### src/rtl/srlor_pkg.sv
// Shared types and constants for the SRLOR_H latch-bank driver.
package srlor_pkg;

    localparam int unsigned SYNC_DEPTH = 2;
    localparam int unsigned CNT_W      = 4;
    localparam int unsigned RETRY_W    = 3;

    typedef enum logic [3:0] {
        IDLE,
        SETUP,
        STROBE,
        HOLD,
        SYNCW,
        CHECK,
        ACK,
        ERR,
        CLEAR
    } state_t;

endpackage

### src/rtl/sync2.sv
// Two-flop synchronizer bringing asynchronous latch readback into the clk domain.
module sync2 #(
    parameter int unsigned WIDTH = 8
) (
    input  logic             clk,
    input  logic             rst,
    input  logic [WIDTH-1:0] d,
    output logic [WIDTH-1:0] q
);

    logic [WIDTH-1:0] meta;

    always_ff @(posedge clk) begin
        if (rst) begin
            meta <= '0;
            q    <= '0;
        end else begin
            meta <= d;
            q    <= meta;
        end
    end

endmodule

### src/rtl/srlor_drv.sv
// Write/clear sequencer for an external SRLOR_H latch bank with readback
// verification and bounded retry.
module srlor_drv
    import srlor_pkg::*;
#(
    parameter int unsigned WIDTH     = 8,
    parameter int unsigned PULSE_W   = 2,
    parameter int unsigned MAX_RETRY = 3
) (
    input  logic             clk,
    input  logic             rst,
    input  logic             wr_req,
    input  logic [WIDTH-1:0] wr_data,
    input  logic             clr_req,
    output logic             wr_ack,
    output logic             wr_err,
    output logic             busy,
    output logic [WIDTH-1:0] lat_S,
    output logic             lat_E,
    output logic             lat_rst,
    input  logic [WIDTH-1:0] lat_q
);

    state_t               state;
    state_t               state_n;
    logic [CNT_W-1:0]     cnt;
    logic [RETRY_W-1:0]   retry_cnt;
    logic [WIDTH-1:0]     data_r;
    logic [WIDTH-1:0]     q_sync;
    logic                 op_clr;
    logic                 lat_rst_r;
    logic                 match_c;
    logic                 retry_ok_c;

    sync2 #(.WIDTH(WIDTH)) u_sync (
        .clk (clk),
        .rst (rst),
        .d   (lat_q),
        .q   (q_sync)
    );

    // A clear operation verifies against zero; a write against the captured word.
    assign match_c    = op_clr ? (q_sync == '0) : (q_sync == data_r);
    assign retry_ok_c = (retry_cnt < RETRY_W'(MAX_RETRY));

    // S is driven straight from the captured word, so it cannot move while E is high.
    assign lat_S   = data_r;
    assign lat_rst = rst | lat_rst_r;

    always_comb begin
        state_n = state;
        case (state)
            IDLE: begin
                if (clr_req)     state_n = CLEAR;
                else if (wr_req) state_n = SETUP;
            end
            SETUP:  state_n = STROBE;
            STROBE: if (cnt == CNT_W'(PULSE_W - 1)) state_n = HOLD;
            HOLD:   state_n = SYNCW;
            SYNCW:  if (cnt == CNT_W'(SYNC_DEPTH - 1)) state_n = CHECK;
            CHECK: begin
                if (match_c)         state_n = ACK;
                else if (retry_ok_c) state_n = op_clr ? CLEAR : SETUP;
                else                 state_n = ERR;
            end
            ACK:    state_n = IDLE;
            ERR:    state_n = IDLE;
            CLEAR:  if (cnt == CNT_W'(PULSE_W - 1)) state_n = SYNCW;
            default: state_n = IDLE;
        endcase
    end

    // State, dwell counter, operation context and outputs decoded from the next state.
    always_ff @(posedge clk) begin
        if (rst) begin
            state     <= IDLE;
            cnt       <= '0;
            retry_cnt <= '0;
            data_r    <= '0;
            op_clr    <= 1'b0;
            lat_E     <= 1'b0;
            lat_rst_r <= 1'b0;
            wr_ack    <= 1'b0;
            wr_err    <= 1'b0;
            busy      <= 1'b0;
        end else begin
            state <= state_n;
            cnt   <= (state_n == state) ? cnt + CNT_W'(1) : '0;

            if (state == IDLE && state_n == SETUP) begin
                data_r    <= wr_data;
                retry_cnt <= '0;
                op_clr    <= 1'b0;
            end
            if (state == IDLE && state_n == CLEAR) begin
                retry_cnt <= '0;
                op_clr    <= 1'b1;
            end
            if (state == CHECK && (state_n == SETUP || state_n == CLEAR)) begin
                retry_cnt <= retry_cnt + RETRY_W'(1);
            end

            lat_E     <= (state_n == STROBE);
            lat_rst_r <= (state_n == CLEAR);
            wr_ack    <= (state_n == ACK);
            wr_err    <= (state_n == ERR);
            busy      <= (state_n != IDLE);
        end
    end

endmodule

### config.mk
export PLATFORM = ihp-sg13g2
export DESIGN_NAME = srlor_drv
export DESIGN_NICKNAME = d
export VERILOG_FILES = /design/src/rtl/srlor_pkg.sv /design/src/rtl/sync2.sv /design/src/rtl/srlor_drv.sv
export SDC_FILE = /design/constraint.sdc
export NUM_CORES = 1
export LEC_CHECK = 0
export ABC_CLOCK_PERIOD_IN_PS = 2600
export BUFFER_PORTS_ARGS = -buffer_cell sg13g2_buf_2
export CAP_MARGIN = 5
export CORE_ASPECT_RATIO = 1.4
export CORE_MARGIN = 20
export CORE_UTILIZATION = 59
export CTS_BUF_LIST = sg13g2_buf_16
export DETAILED_ROUTE_END_ITERATION = 10
export HOLD_SLACK_MARGIN = 0.03
export PLACE_DENSITY_LB_ADDON = 0.2
export SLEW_MARGIN = 20
export SYNTH_ARGS = -nofsm -noshare
export SYNTH_HDL_FRONTEND = slang
export SYNTH_HIERARCHICAL = 1
export SYNTH_SLANG_ARGS = --single-unit
### constraint.sdc
create_clock -name clk -period 2.6 [get_ports clk]
set_input_delay 0.52 -clock clk [delete_from_list [all_inputs] [get_ports clk]]
set_output_delay 0.52 -clock clk [all_outputs]
set_load 0.05 [all_outputs]
---- Yosys cells after proc, flatten, opt, wreduce, memory -nomap -nowiden ----
Index checks and enable logic that the tools add are counted.
cells by class
  reduce and logical (&&, ||, !) cells .... 10
  magnitude comparators ................... 1
  equality and inequality tests ........... 14
  add/subtract/negate cells ............... 2
  bitwise logic cells ..................... 2
  muxes and demuxes ....................... 15
operators by type and width
  kind                   count
  $mux W4                8
  $pmux W4 S7            1
  $eq A4 B3 Y1 const B   4
  $eq A4 B1 Y1 const B   3
  $eq A4 B2 Y1 const B   3
  $mux W3                3
  $eq A4 B4 Y1 const B   2
  $eq A8 B8 Y1           1
  $logic_not A8 Y1       1
  $add A4 B1 Y4 const B  1
  $eq A4 B4 Y1           1
  $logic_not A4 Y1       1
  $reduce_bool A4 Y1     1
  $add A3 B1 Y3 const B  1
  $logic_and A1 B1 Y1    3
  $lt A3 B2 Y1 const B   1
  $mux W1                3
  $reduce_bool A3 Y1     1
  $reduce_bool A2 Y1     1
  $reduce_or A2 Y1       1
  $logic_or A1 B1 Y1     1
  $not A1 Y1             1
  $or A1 B1 Y1           1
storage, ports and cells
  register bits ........................... 41
  logic and storage cells ................. 56
  output and inout bits ................... 13

---- Depth between registers and ports, before layout ----
Gate-level depths: netlist of run 1.
  depth in word-level cells ............... 9
  depth in mapped cells ................... 8

---- Cells and area by module ----
The synthesis of run 1 kept the hierarchy.
modules (own cells, without submodules)
  module     area each (um^2)  cells each  instances  sequential area each (um^2)
  srlor_drv  2,344.1           148         1          1,126.7
  sync2      1,017.9           34          1          783.8

---- Worst setup path after synthesis of run 1 ----
Ideal clock, no wire load.
  path kind ............................... input to output
  start point ............................. in rst
  end point ............................... out lat_rst
  data arrival time ....................... 838 ps
  path buffers ............................ 1
  stages on the path ...................... 2
  setup slack ............................. 1,242 ps
  cell sequence ........................... buf_2 -> or2_1
between the ends
  longest elaborated chain between the ends .. 1
RTL lines
  what          line             source
  from (decl)   srlor_drv.sv:11  input logic rst,
  $or A1 B1 Y1  srlor_drv.sv:48  assign lat_rst = rst | lat_rst_r;
  to (decl)     srlor_drv.sv:20  output logic lat_rst,
Every way passes these cells.

---- Worst setup path after layout of run 1 ----
Same ends and word-level chain as after synthesis.

==> impl_metrics.env, run 1 <==
export IMPL_ys_seq_elements=39
export IMPL_cp_arrival_ps=820
export IMPL_grt_pass1_wl_mm=9.28
export IMPL_row_count=22
export IMPL_finalSetupViolCount=0
export IMPL_cts_num_sinks=39
export IMPL_wl_per_cell_um=21.9
export IMPL_wl_metal4_um=236
export IMPL_core_area_mm2=0.00527
export IMPL_area_growth_syn_to_layout_pct=27.4
export IMPL_synth_area_mm2=0.00336
export IMPL_nWellTaps=0
export IMPL_wl_metal3_mm=1.95
export IMPL_ys_warn_count=4
export IMPL_ir_drop_uv=4530
export IMPL_overflow=0
export IMPL_die_area_mm2=0.0134
export IMPL_clockPowerShare_pct=39.7
export IMPL_swShare_pct=17.4
export IMPL_ios=33
export IMPL_die_h_um=129
export IMPL_start_kind="input port"
export IMPL_port_buffers=32
export IMPL_finClkSkew_ps=5.28
export IMPL_power_density_mw_per_mm2=403
export IMPL_synthTopCellsByArea="dfrbpq_1 57%, nand2_1 6.0%, xnor2_1 4.3%"
export IMPL_first_global_vias=1375
export IMPL_seqPwrFrac_pct=50.7
export IMPL_grt_max_degree=9
export IMPL_hp_class="reg -> reg"
export IMPL_routed_wirelength_mm=5.77
export IMPL_numCtsBuffers=9
export IMPL_antennaDiodeCount=0
export IMPL_first_pass_iters=4
export IMPL_hpwl_mm=4.13
export IMPL_power_internal_mw=1.43
export IMPL_synth_top_cell_area_share_pct=56.8
export IMPL_crit_fanout=2
export IMPL_p_comb_share_pct=9.6
export IMPL_antenna_found_initial=0
export IMPL_rsz0062_at_grt="no"
export IMPL_p_leak_nw=91.2
export IMPL_drv_slew=0
export IMPL_maxCapViolCount=0
export IMPL_fin_nets=285
export IMPL_clkTransAtPathRegs_ps=20
export IMPL_grt_use_total_pct=6.67
export IMPL_end_kind="output pin"
export IMPL_finalWeightedCongestion=0.502
export IMPL_tritoncts="done"
export IMPL_clkLatencyLatePin_ps=160
export IMPL_final_hold_viol_count=0
export IMPL_routedLengthmetal2_mm=3.59
export IMPL_first_iter_violations=109
export IMPL_num_vias=1397
export IMPL_viasPerCell=5.29
export IMPL_fin_crit_sh_pct=51.5
export IMPL_cts_setup_buffers=0
export IMPL_min_period_ps=1340
export IMPL_cts_hold_repair_buffers=0
export IMPL_htreeDepth=3
export IMPL_die_w_um=104
export IMPL_ys_types=28
export IMPL_criticalPathCategory="in -> out"
export IMPL_crit_start="rst"
export IMPL_ys_seq_area_share_pct=56.8
export IMPL_synth_largest_area_cell="dfrbpq_1"
export IMPL_fanout_violations=0
export IMPL_syn_inst=182
export IMPL_cts_resized=0
export IMPL_reg2reg_from="lat_rst_r"
export IMPL_tightest_slew_ps=289
export IMPL_clk_path_buf_depth=2
export IMPL_ant_nets=0
export IMPL_ctsRootBufferMaster="buf_16"
export IMPL_finalSetupTns_ps=0
export IMPL_final_layout_size_suffix_gt1_share_pct=20.8
export IMPL_max_freq_mhz=746
export IMPL_layout_setup_ws_ps=1260
export IMPL_layout_common_cells="39 x dfrbpq_1, 39 x tiehi, 32 x buf_2, 28 x nand2_1"
export IMPL_highest_layer="Metal4"
export IMPL_syn_area_per_cell_um2=18.5
export IMPL_p_switching_uw=300
export IMPL_status="finished clean"
export IMPL_relSlewSlack_pct=88.5
export IMPL_initial_core_util_pct=63.8
export IMPL_worstHoldStart="u_sync/meta[7]"
export IMPL_worstPathRequired_ps=2080
export IMPL_drc_errors=0
export IMPL_dp_slack_ps=1220
-- synthesized netlist by cell type --
master and n:
buf_1 1, nor2b_2 11, xnor2_1 10, inv_1 3, o21ai_1 10, nand2_1 28, buf_4 2, nor3_1 6
dfrbpq_1 39, nand3_1 7, nor2b_1 12, tiehi 2, and4_1 2, nor2_1 8, or4_1 1, a22oi_1 3
or2_1 3, and2_1 7, nand4_1 1, a21oi_1 12, xor2_1 3, a21oi_2 1, nand3b_1 1, nor4_2 2
buf_16 1, buf_8 1, nor4_1 3, buf_2 2
-- per-stage QoR --
step / utilization [%] / area, µm² / hold WS, ps / std cells / power [mW]
after floorplan: - / 3630 / 243 / 219 / 1.00
after CTS: 81.3 / 4280 / 265 / 264 / 1.73
after detailed placement: 73.5 / 3870 / 249 / 254 / 1.04
after global placement: 73.5 / 3870 / 248 / 254 / 1.04
final: 81.3 / 4280 / 264 / 264 / 1.73
after global routing: 81.3 / 4280 / 268 / 264 / 1.78
-- layer usage --
layer / vias to the layer above / track usage, %
Metal2: 595 / 20.2
Metal1: 765 / -
Metal5: - / 0
Metal3: 37 / 8.03
Metal4: 0 / 0.415
-- registers in the layout, summed over array words and instances (netlist names) --
register	flops
busy	1
cnt	4
lat_E	1
lat_S	8
lat_rst_r	1
op_clr	1
retry_cnt	2
state	3
u_sync/meta	8
u_sync/q	8
wr_ack	1
wr_err	1
-- power groups by stage --
stage	sequential [mW]	clock [mW]	combinational [mW]
after floorplan	0.894	0	0.110
after global placement	0.880	0	0.159
after detailed placement	0.880	0	0.162
after CTS	0.876	0.693	0.164
after global routing	0.879	0.714	0.185
final	0.876	0.684	0.166
-- worst paths after layout --
kind / to / slack (ps) / cells past startpoint
hold / removal: u_sync/q[7] / 260 / 1
setup / recovery: lat_rst / 1260 / 3
setup reg to reg: lat_S[2] / 1270 / 6
hold reg to reg: u_sync/q[7] / 260 / 1
-- worst max-delay path, cell delays in order --
cell	delay (ps)
buf_2	70
or2_1	100
buf_2	130
-- final cells by class --
class,instances,area [µm²]
Fill cell,214,985
Tie cell,39,283
Inverter,3,16.3
Multi-Input combinational cell,131,1300
Clock inverter,1,5.44
Timing Repair Buffer,42,363
Clock buffer,9,408
Sequential cell,39,1910
-- cell families after synthesis --
| logic type | Yosys count | share of synthesized area (%) |
|---|---|---|
| AND/OR/NAND/NOR | 92 | 25.6 |
| flip-flops | 39 | 56.8 |
| AO/OA/AOI/OAI | 26 | 7.34 |
| XOR/XNOR | 13 | 5.61 |
| buffers and inverters | 10 | 4.16 |
| other | 2 | 0.432 |
(Power assumes the default switching activity.)
==> inputs of run 2 (changes only) <==
--- a/config.mk
+++ b/config.mk
@@ -5,12 +5,12 @@
 export SDC_FILE = /design/constraint.sdc
 export NUM_CORES = 1
 export LEC_CHECK = 0
-export ABC_CLOCK_PERIOD_IN_PS = 2600
+export ABC_CLOCK_PERIOD_IN_PS = 1200
 export BUFFER_PORTS_ARGS = -buffer_cell sg13g2_buf_2
 export CAP_MARGIN = 5
 export CORE_ASPECT_RATIO = 1.4
 export CORE_MARGIN = 20
-export CORE_UTILIZATION = 59
+export CORE_UTILIZATION = 50
 export CTS_BUF_LIST = sg13g2_buf_16
 export DETAILED_ROUTE_END_ITERATION = 10
 export HOLD_SLACK_MARGIN = 0.03
==> constraint.sdc (replaced) <==
create_clock -name clk -period 1.2 [get_ports clk]
set_input_delay 0.24 -clock clk [delete_from_list [all_inputs] [get_ports clk]]
set_output_delay 0.24 -clock clk [all_outputs]
set_load 0.05 [all_outputs]
==> run 2 against run 1 <==
  * Critical path depth up 3
  * Critical endpoint is now busy
  * Final cell count up 8.7%
  * Non-clock buffer count increased by 17
  * Clock skew about the same
  * Clock power grew 120%
  * Final area is 5.0% higher
  * Register-to-register slack got worse by 1200 ps
  * Worst setup slack worse by 1200 ps
  * Largest cell class unchanged
  * Wire length down 0.76%
  * Largest power group unchanged
==> impl_metrics.env, run 2 (synthesis gave the netlist of run 1 again) <==
export IMPL_area_growth_syn_to_layout_pct=33.8
export IMPL_finalWeightedCongestion=0.505
export IMPL_hp_class="in -> reg"
export IMPL_relSlewSlack_pct=91.9
export IMPL_max_freq_mhz=882
export IMPL_antennaDiodeCount=0
export IMPL_row_count=24
export IMPL_fin_nets=302
export IMPL_cts_hold_repair_buffers=0
export IMPL_p_leak_nw=140
export IMPL_initial_core_util_pct=53.6
export IMPL_finClkSkew_ps=5.17
export IMPL_dp_slack_ps=39.3
export IMPL_cts_num_sinks=39
export IMPL_drv_slew=0
export IMPL_status="finished clean"
export IMPL_crit_slowest_cell="dfrbpq_1"
export IMPL_critPathBufInv=0
export IMPL_finalSetupTns_ps=0
export IMPL_clk_path_buf_depth=2
export IMPL_core_area_mm2=0.00627
export IMPL_overflow=0
export IMPL_worstPathRequired_ps=1230
export IMPL_htreeDepth=3
export IMPL_final_layout_size_suffix_gt1_share_pct=26.1
export IMPL_crit_chain="xnor2_1 > nand4_1 > nor4_2 > o21ai_1 > and2_1 > a21oi_1"
export IMPL_grt_max_degree=9
export IMPL_wl_metal4_um=111
export IMPL_finalSetupViolCount=0
export IMPL_ios=33
export IMPL_ir_drop_uv=18200
export IMPL_min_delay_path_depth=2
export IMPL_ant_nets=0
export IMPL_min_period_ps=1130
export IMPL_viasPerCell=4.86
export IMPL_wl_metal3_mm=1.86
export IMPL_grt_use_total_pct=5.65
export IMPL_layout_common_cells="39 x tiehi, 39 x buf_2, 30 x dfrbpq_1, 28 x nand2_1, 20 x buf_1"
export IMPL_tritoncts="done"
export IMPL_hold_worst_slack_ps=231
export IMPL_num_vias=1394
export IMPL_highest_layer="Metal4"
export IMPL_antenna_found_initial=0
export IMPL_final_hold_viol_count=0
export IMPL_rsz0062_at_grt="yes"
export IMPL_maxCapViolCount=0
export IMPL_wl_per_cell_um=20.0
export IMPL_numCtsBuffers=9
export IMPL_power_density_mw_per_mm2=849
export IMPL_ctsRootBufferMaster="buf_16"
export IMPL_n_fill_cell=299
export IMPL_ff2ff_path_depth=6
export IMPL_critPathTopFamily="simple AND/OR/NAND/NOR gates"
export IMPL_end_kind="register"
export IMPL_cp_arrival_ps=1170
export IMPL_nWellTaps=0
export IMPL_first_pass_iters=4
export IMPL_clkTransAtPathRegs_ps=20
export IMPL_criticalPathCategory="reg -> reg"
export IMPL_die_w_um=109
export IMPL_tightest_slew_ps=204
export IMPL_first_iter_violations=49
export IMPL_routed_wirelength_mm=5.73
export IMPL_crit_fanout=4
export IMPL_die_h_um=137
export IMPL_drc_errors=0
export IMPL_layout_setup_ws_ps=65.8
export IMPL_grt_pass1_wl_mm=9.21
export IMPL_routedLengthmetal2_mm=3.76
export IMPL_critical_path_depth=6
export IMPL_fanout_violations=0
export IMPL_die_area_mm2=0.0150
export IMPL_port_buffers=32
export IMPL_design_area_mm2=0.00450
export IMPL_slowest_delay_ps=200
export IMPL_fin_crit_sh_pct=94.5
export IMPL_hpwl_mm=4.29
export IMPL_clkLatencyLatePin_ps=160
export IMPL_place_area_mm2=0.00398
export IMPL_start_kind="register"
export IMPL_first_global_vias=1399
[run 2: cell types whose count changed in the layout (fill, tap and decap cells not counted), sizes merged]
cell  delta
inv      +6
buf     +17
[run 2: metrics by stage]
stage / util [%] / power [mW] / std cells
2_1_floorplan: - / 2.18 / 219
3_3_place_gp: 63.5 / 2.28 / 267
3_5_place_dp: 63.5 / 2.29 / 267
4_1_cts: 70.7 / 3.83 / 283
5_1_grt: 71.7 / 3.94 / 287
6_report: 71.7 / 3.82 / 287
[run 2: final timing paths]
path / start / end / slack [ps]
worst max register to register: u_sync/q[7] / busy / 70
worst min register to register: u_sync/meta[7] / u_sync/q[7] / 260
worst min-delay path: lat_q[7] / u_sync/meta[7] / 230
worst max-delay path: u_sync/q[7] / busy / 70
[run 2: what timing repair did]
item,in CTS,in global routing
resized for setup,1,11
endpoints found under the hold margin,0,0
setup buffers,0,4
pin swaps,0,4
endpoints found under the setup margin,1,8
[run 2: worst register-to-register path, stage delays in order (launching register included)]
cell,delay [ps]
dfrbpq_1,200
xnor2_1,110
nand4_1,150
nor4_2,200
o21ai_1,170
and2_1,110
a21oi_1,60
[run 2: power by group]
group / switching (mW) / internal (mW)
Combinational: 0.223 / 0.168
Sequential: 0.0364 / 1.86
Clock: 0.421 / 1.10
[run 2: final cells by class]
cell class	count	area, µm²	area share [%]
Clock buffer	9	408	9.08
Clock inverter	7	38.1	0.847
Inverter	3	16.3	0.363
Multi-Input combinational cell	131	1330	29.5
Sequential cell	39	1930	42.8
Tie cell	39	283	6.29
Timing Repair Buffer	59	499	11.1
[run 2: metal layers]
| layer | track usage [%] | up-vias |
|---|---|---|
| Metal5 | 0 | - |
| Metal4 | 0.0940 | 0 |
| Metal3 | 6.89 | 18 |
| Metal2 | 17.0 | 572 |
| Metal1 | - | 804 |
==> inputs of run 3 (changes only) <==
--- a/config.mk
+++ b/config.mk
@@ -5,7 +5,7 @@
 export SDC_FILE = /design/constraint.sdc
 export NUM_CORES = 1
 export LEC_CHECK = 0
-export ABC_CLOCK_PERIOD_IN_PS = 1200
+export ABC_CLOCK_PERIOD_IN_PS = 980
 export BUFFER_PORTS_ARGS = -buffer_cell sg13g2_buf_2
 export CAP_MARGIN = 5
 export CORE_ASPECT_RATIO = 1.4
==> constraint.sdc (replaced) <==
create_clock -name clk -period 0.98 [get_ports clk]
set_input_delay 0.196 -clock clk [delete_from_list [all_inputs] [get_ports clk]]
set_output_delay 0.196 -clock clk [all_outputs]
set_load 0.05 [all_outputs]
==> run 3 against run 2 <==
  * Largest power group unchanged
  * Power rose by 27%
  * Worst setup slack got worse by 290 ps
  * Largest cell class unchanged
  * Non-clock buffer count rose by 39
  * Wire length rose by 15%
  * Highest routed layer unchanged
  * The flow now finishes with violations (setup timing)
==> impl_metrics.env, run 3 (synthesis gave the netlist of run 1 again) <==
export IMPL_status="finished with violations"
export IMPL_failed_checks="setup timing"
export IMPL_relSlewSlack_pct=92.7
export IMPL_first_pass_iters=4
export IMPL_grt_max_degree=9
export IMPL_ios=33
export IMPL_htreeDepth=3
export IMPL_tightest_slew_ps=183
export IMPL_final_layout_size_suffix_gt1_share_pct=34.5
export IMPL_worstPathRequired_ps=1010
export IMPL_hpwl_mm=4.68
export IMPL_wl_per_cell_um=20.2
export IMPL_multiInputGateArea_mm2=0.00144
export IMPL_overflow=0
export IMPL_layout_setup_ws_ps=-228
export IMPL_clkTransAtPathRegs_ps=20
export IMPL_row_count=24
export IMPL_port_buffers=32
export IMPL_r2r_slack_ps=-230
export IMPL_ff2ff_path_depth=8
export IMPL_finClkSkew_ps=2.64
export IMPL_die_area_mm2=0.0150
export IMPL_crit_end="wr_ack"
export IMPL_rsz0062_at_grt="yes"
export IMPL_initial_core_util_pct=53.6
export IMPL_p_leak_nw=118
export IMPL_fanout_violations=0
export IMPL_p_switching_uw=897
export IMPL_num_vias=1601
export IMPL_final_common_cell="buf_1"
export IMPL_hold_worst_slack_ps=190
export IMPL_finalSetupTns_ps=-1940
export IMPL_cp_arrival_ps=1240
export IMPL_final_hold_viol_count=0
export IMPL_seqPwrFrac_pct=48.3
export IMPL_die_h_um=137
export IMPL_reg2reg_from="u_sync/q[4]"
export IMPL_place_area_mm2=0.00426
export IMPL_fin_nets=341
export IMPL_p_comb_share_pct=13.1
export IMPL_core_area_mm2=0.00627
export IMPL_design_area_mm2=0.00502
export IMPL_r2r_end="wr_ack"
export IMPL_max_freq_mhz=828
export IMPL_criticalPathCategory="reg -> reg"
export IMPL_first_iter_violations=79
export IMPL_tritoncts="done"
export IMPL_die_w_um=109
export IMPL_ctsRootBufferMaster="buf_16"
export IMPL_power_internal_mw=3.94
export IMPL_antennaDiodeCount=0
export IMPL_clockPowerShare_pct=38.6
export IMPL_register_area_mm2=0.00194
export IMPL_cts_num_sinks=39
export IMPL_crit_start="u_sync/q[4]"
export IMPL_ant_nets=0
export IMPL_numCtsBuffers=9
export IMPL_drv_slew=0
export IMPL_grt_pass1_wl_mm=9.91
export IMPL_hp_class="in -> reg"
export IMPL_worstHoldStart="lat_q[1]"
export IMPL_maxCapViolCount=0
export IMPL_swShare_pct=18.5
export IMPL_ir_drop_uv=13000
export IMPL_routed_wirelength_mm=6.56
export IMPL_fin_util_pct=80.0
export IMPL_nWellTaps=0
export IMPL_fin_crit_sh_pct=123
export IMPL_first_global_vias=1585
export IMPL_dp_slack_ps=-237
export IMPL_crit_fanout=3
export IMPL_finalWeightedCongestion=0.508
export IMPL_power_density_mw_per_mm2=965
export IMPL_area_growth_syn_to_layout_pct=49.2
export IMPL_n_fill_cell=265
export IMPL_end_kind="register"
export IMPL_start_kind="register"
export IMPL_min_period_ps=1210
export IMPL_grt_use_total_pct=6.07
export IMPL_clk_path_buf_depth=2
export IMPL_antenna_found_initial=0
export IMPL_viasPerCell=4.93
export IMPL_clkLatencyLatePin_ps=160
export IMPL_drc_errors=0
export IMPL_layout_common_cells="53 x buf_1, 39 x tiehi, 39 x buf_2, 24 x dfrbpq_1, 17 x nand2_1"
export IMPL_cts_hold_repair_buffers=0
export IMPL_finalSetupViolCount=13
run 3: changes by cell type in the layout (fill, tap and decap cells not counted), sizes merged:
cell and change:
buf +39, inv -1
run 3: final cells by class:
type                            instances  area share [%]
Clock buffer                            9            8.14
Timing Repair Buffer                   98            18.0
Tie cell                               39            5.64
Inverter                                3           0.325
Clock inverter                          6           0.651
Multi-Input combinational cell        131            28.6
Sequential cell                        39            38.6
run 3: routing by layer:
metal / wire length, µm / part of all wire, % / global-route usage [%] / vias to the layer above
Metal5: 0 / 0 / 0 / -
Metal4: 241 / 3.7 / 0 / 0
Metal3: 2180 / 33 / 7.82 / 40
Metal1: - / - / - / 886
Metal2: 4140 / 63 / 17.7 / 675
run 3: timing repair:
item	CTS	global route
resized for setup	17	32
hold endpoints to repair	0	0
setup buffers	5	8
setup endpoints to repair	19	23
pin swaps	9	12
run 3: power by group through the flow:
stage / registers, mW / logic (mW) / clock network, mW
4_1_cts: 2.33 / 0.539 / 1.90
2_1_floorplan: 2.38 / 0.293 / 0
5_1_grt: 2.34 / 0.691 / 1.97
3_3_place_gp: 2.34 / 0.500 / 0
3_5_place_dp: 2.34 / 0.509 / 0
6_report: 2.34 / 0.635 / 1.87
run 3: worst min path at each step:
stage                                end  slack, ps  depth (start not counted)
after CTS                 u_sync/meta[2]        180                          2
after floorplan              u_sync/q[5]        240                          1
final                     u_sync/meta[1]        190                          2
after global placement       u_sync/q[7]        250                          1
after global routing      u_sync/meta[1]        180                          2
after detailed placement     u_sync/q[7]        250                          1
run 3: critical path: stages, from the launching register on:
cell      delay [ps]
dfrbpq_1         190
buf_1             80
xnor2_1          100
nand4_1          150
nor4_2           170
buf_2            130
o21ai_1          100
buf_1            100
nor3_2            70
run 3: through the flow:
stage / std cells / total power, mW
6_report: 325 / 4.84
5_1_grt: 325 / 5.00
4_1_cts: 319 / 4.77
3_5_place_dp: 301 / 2.85
3_3_place_gp: 300 / 2.84
2_1_floorplan: 219 / 2.67
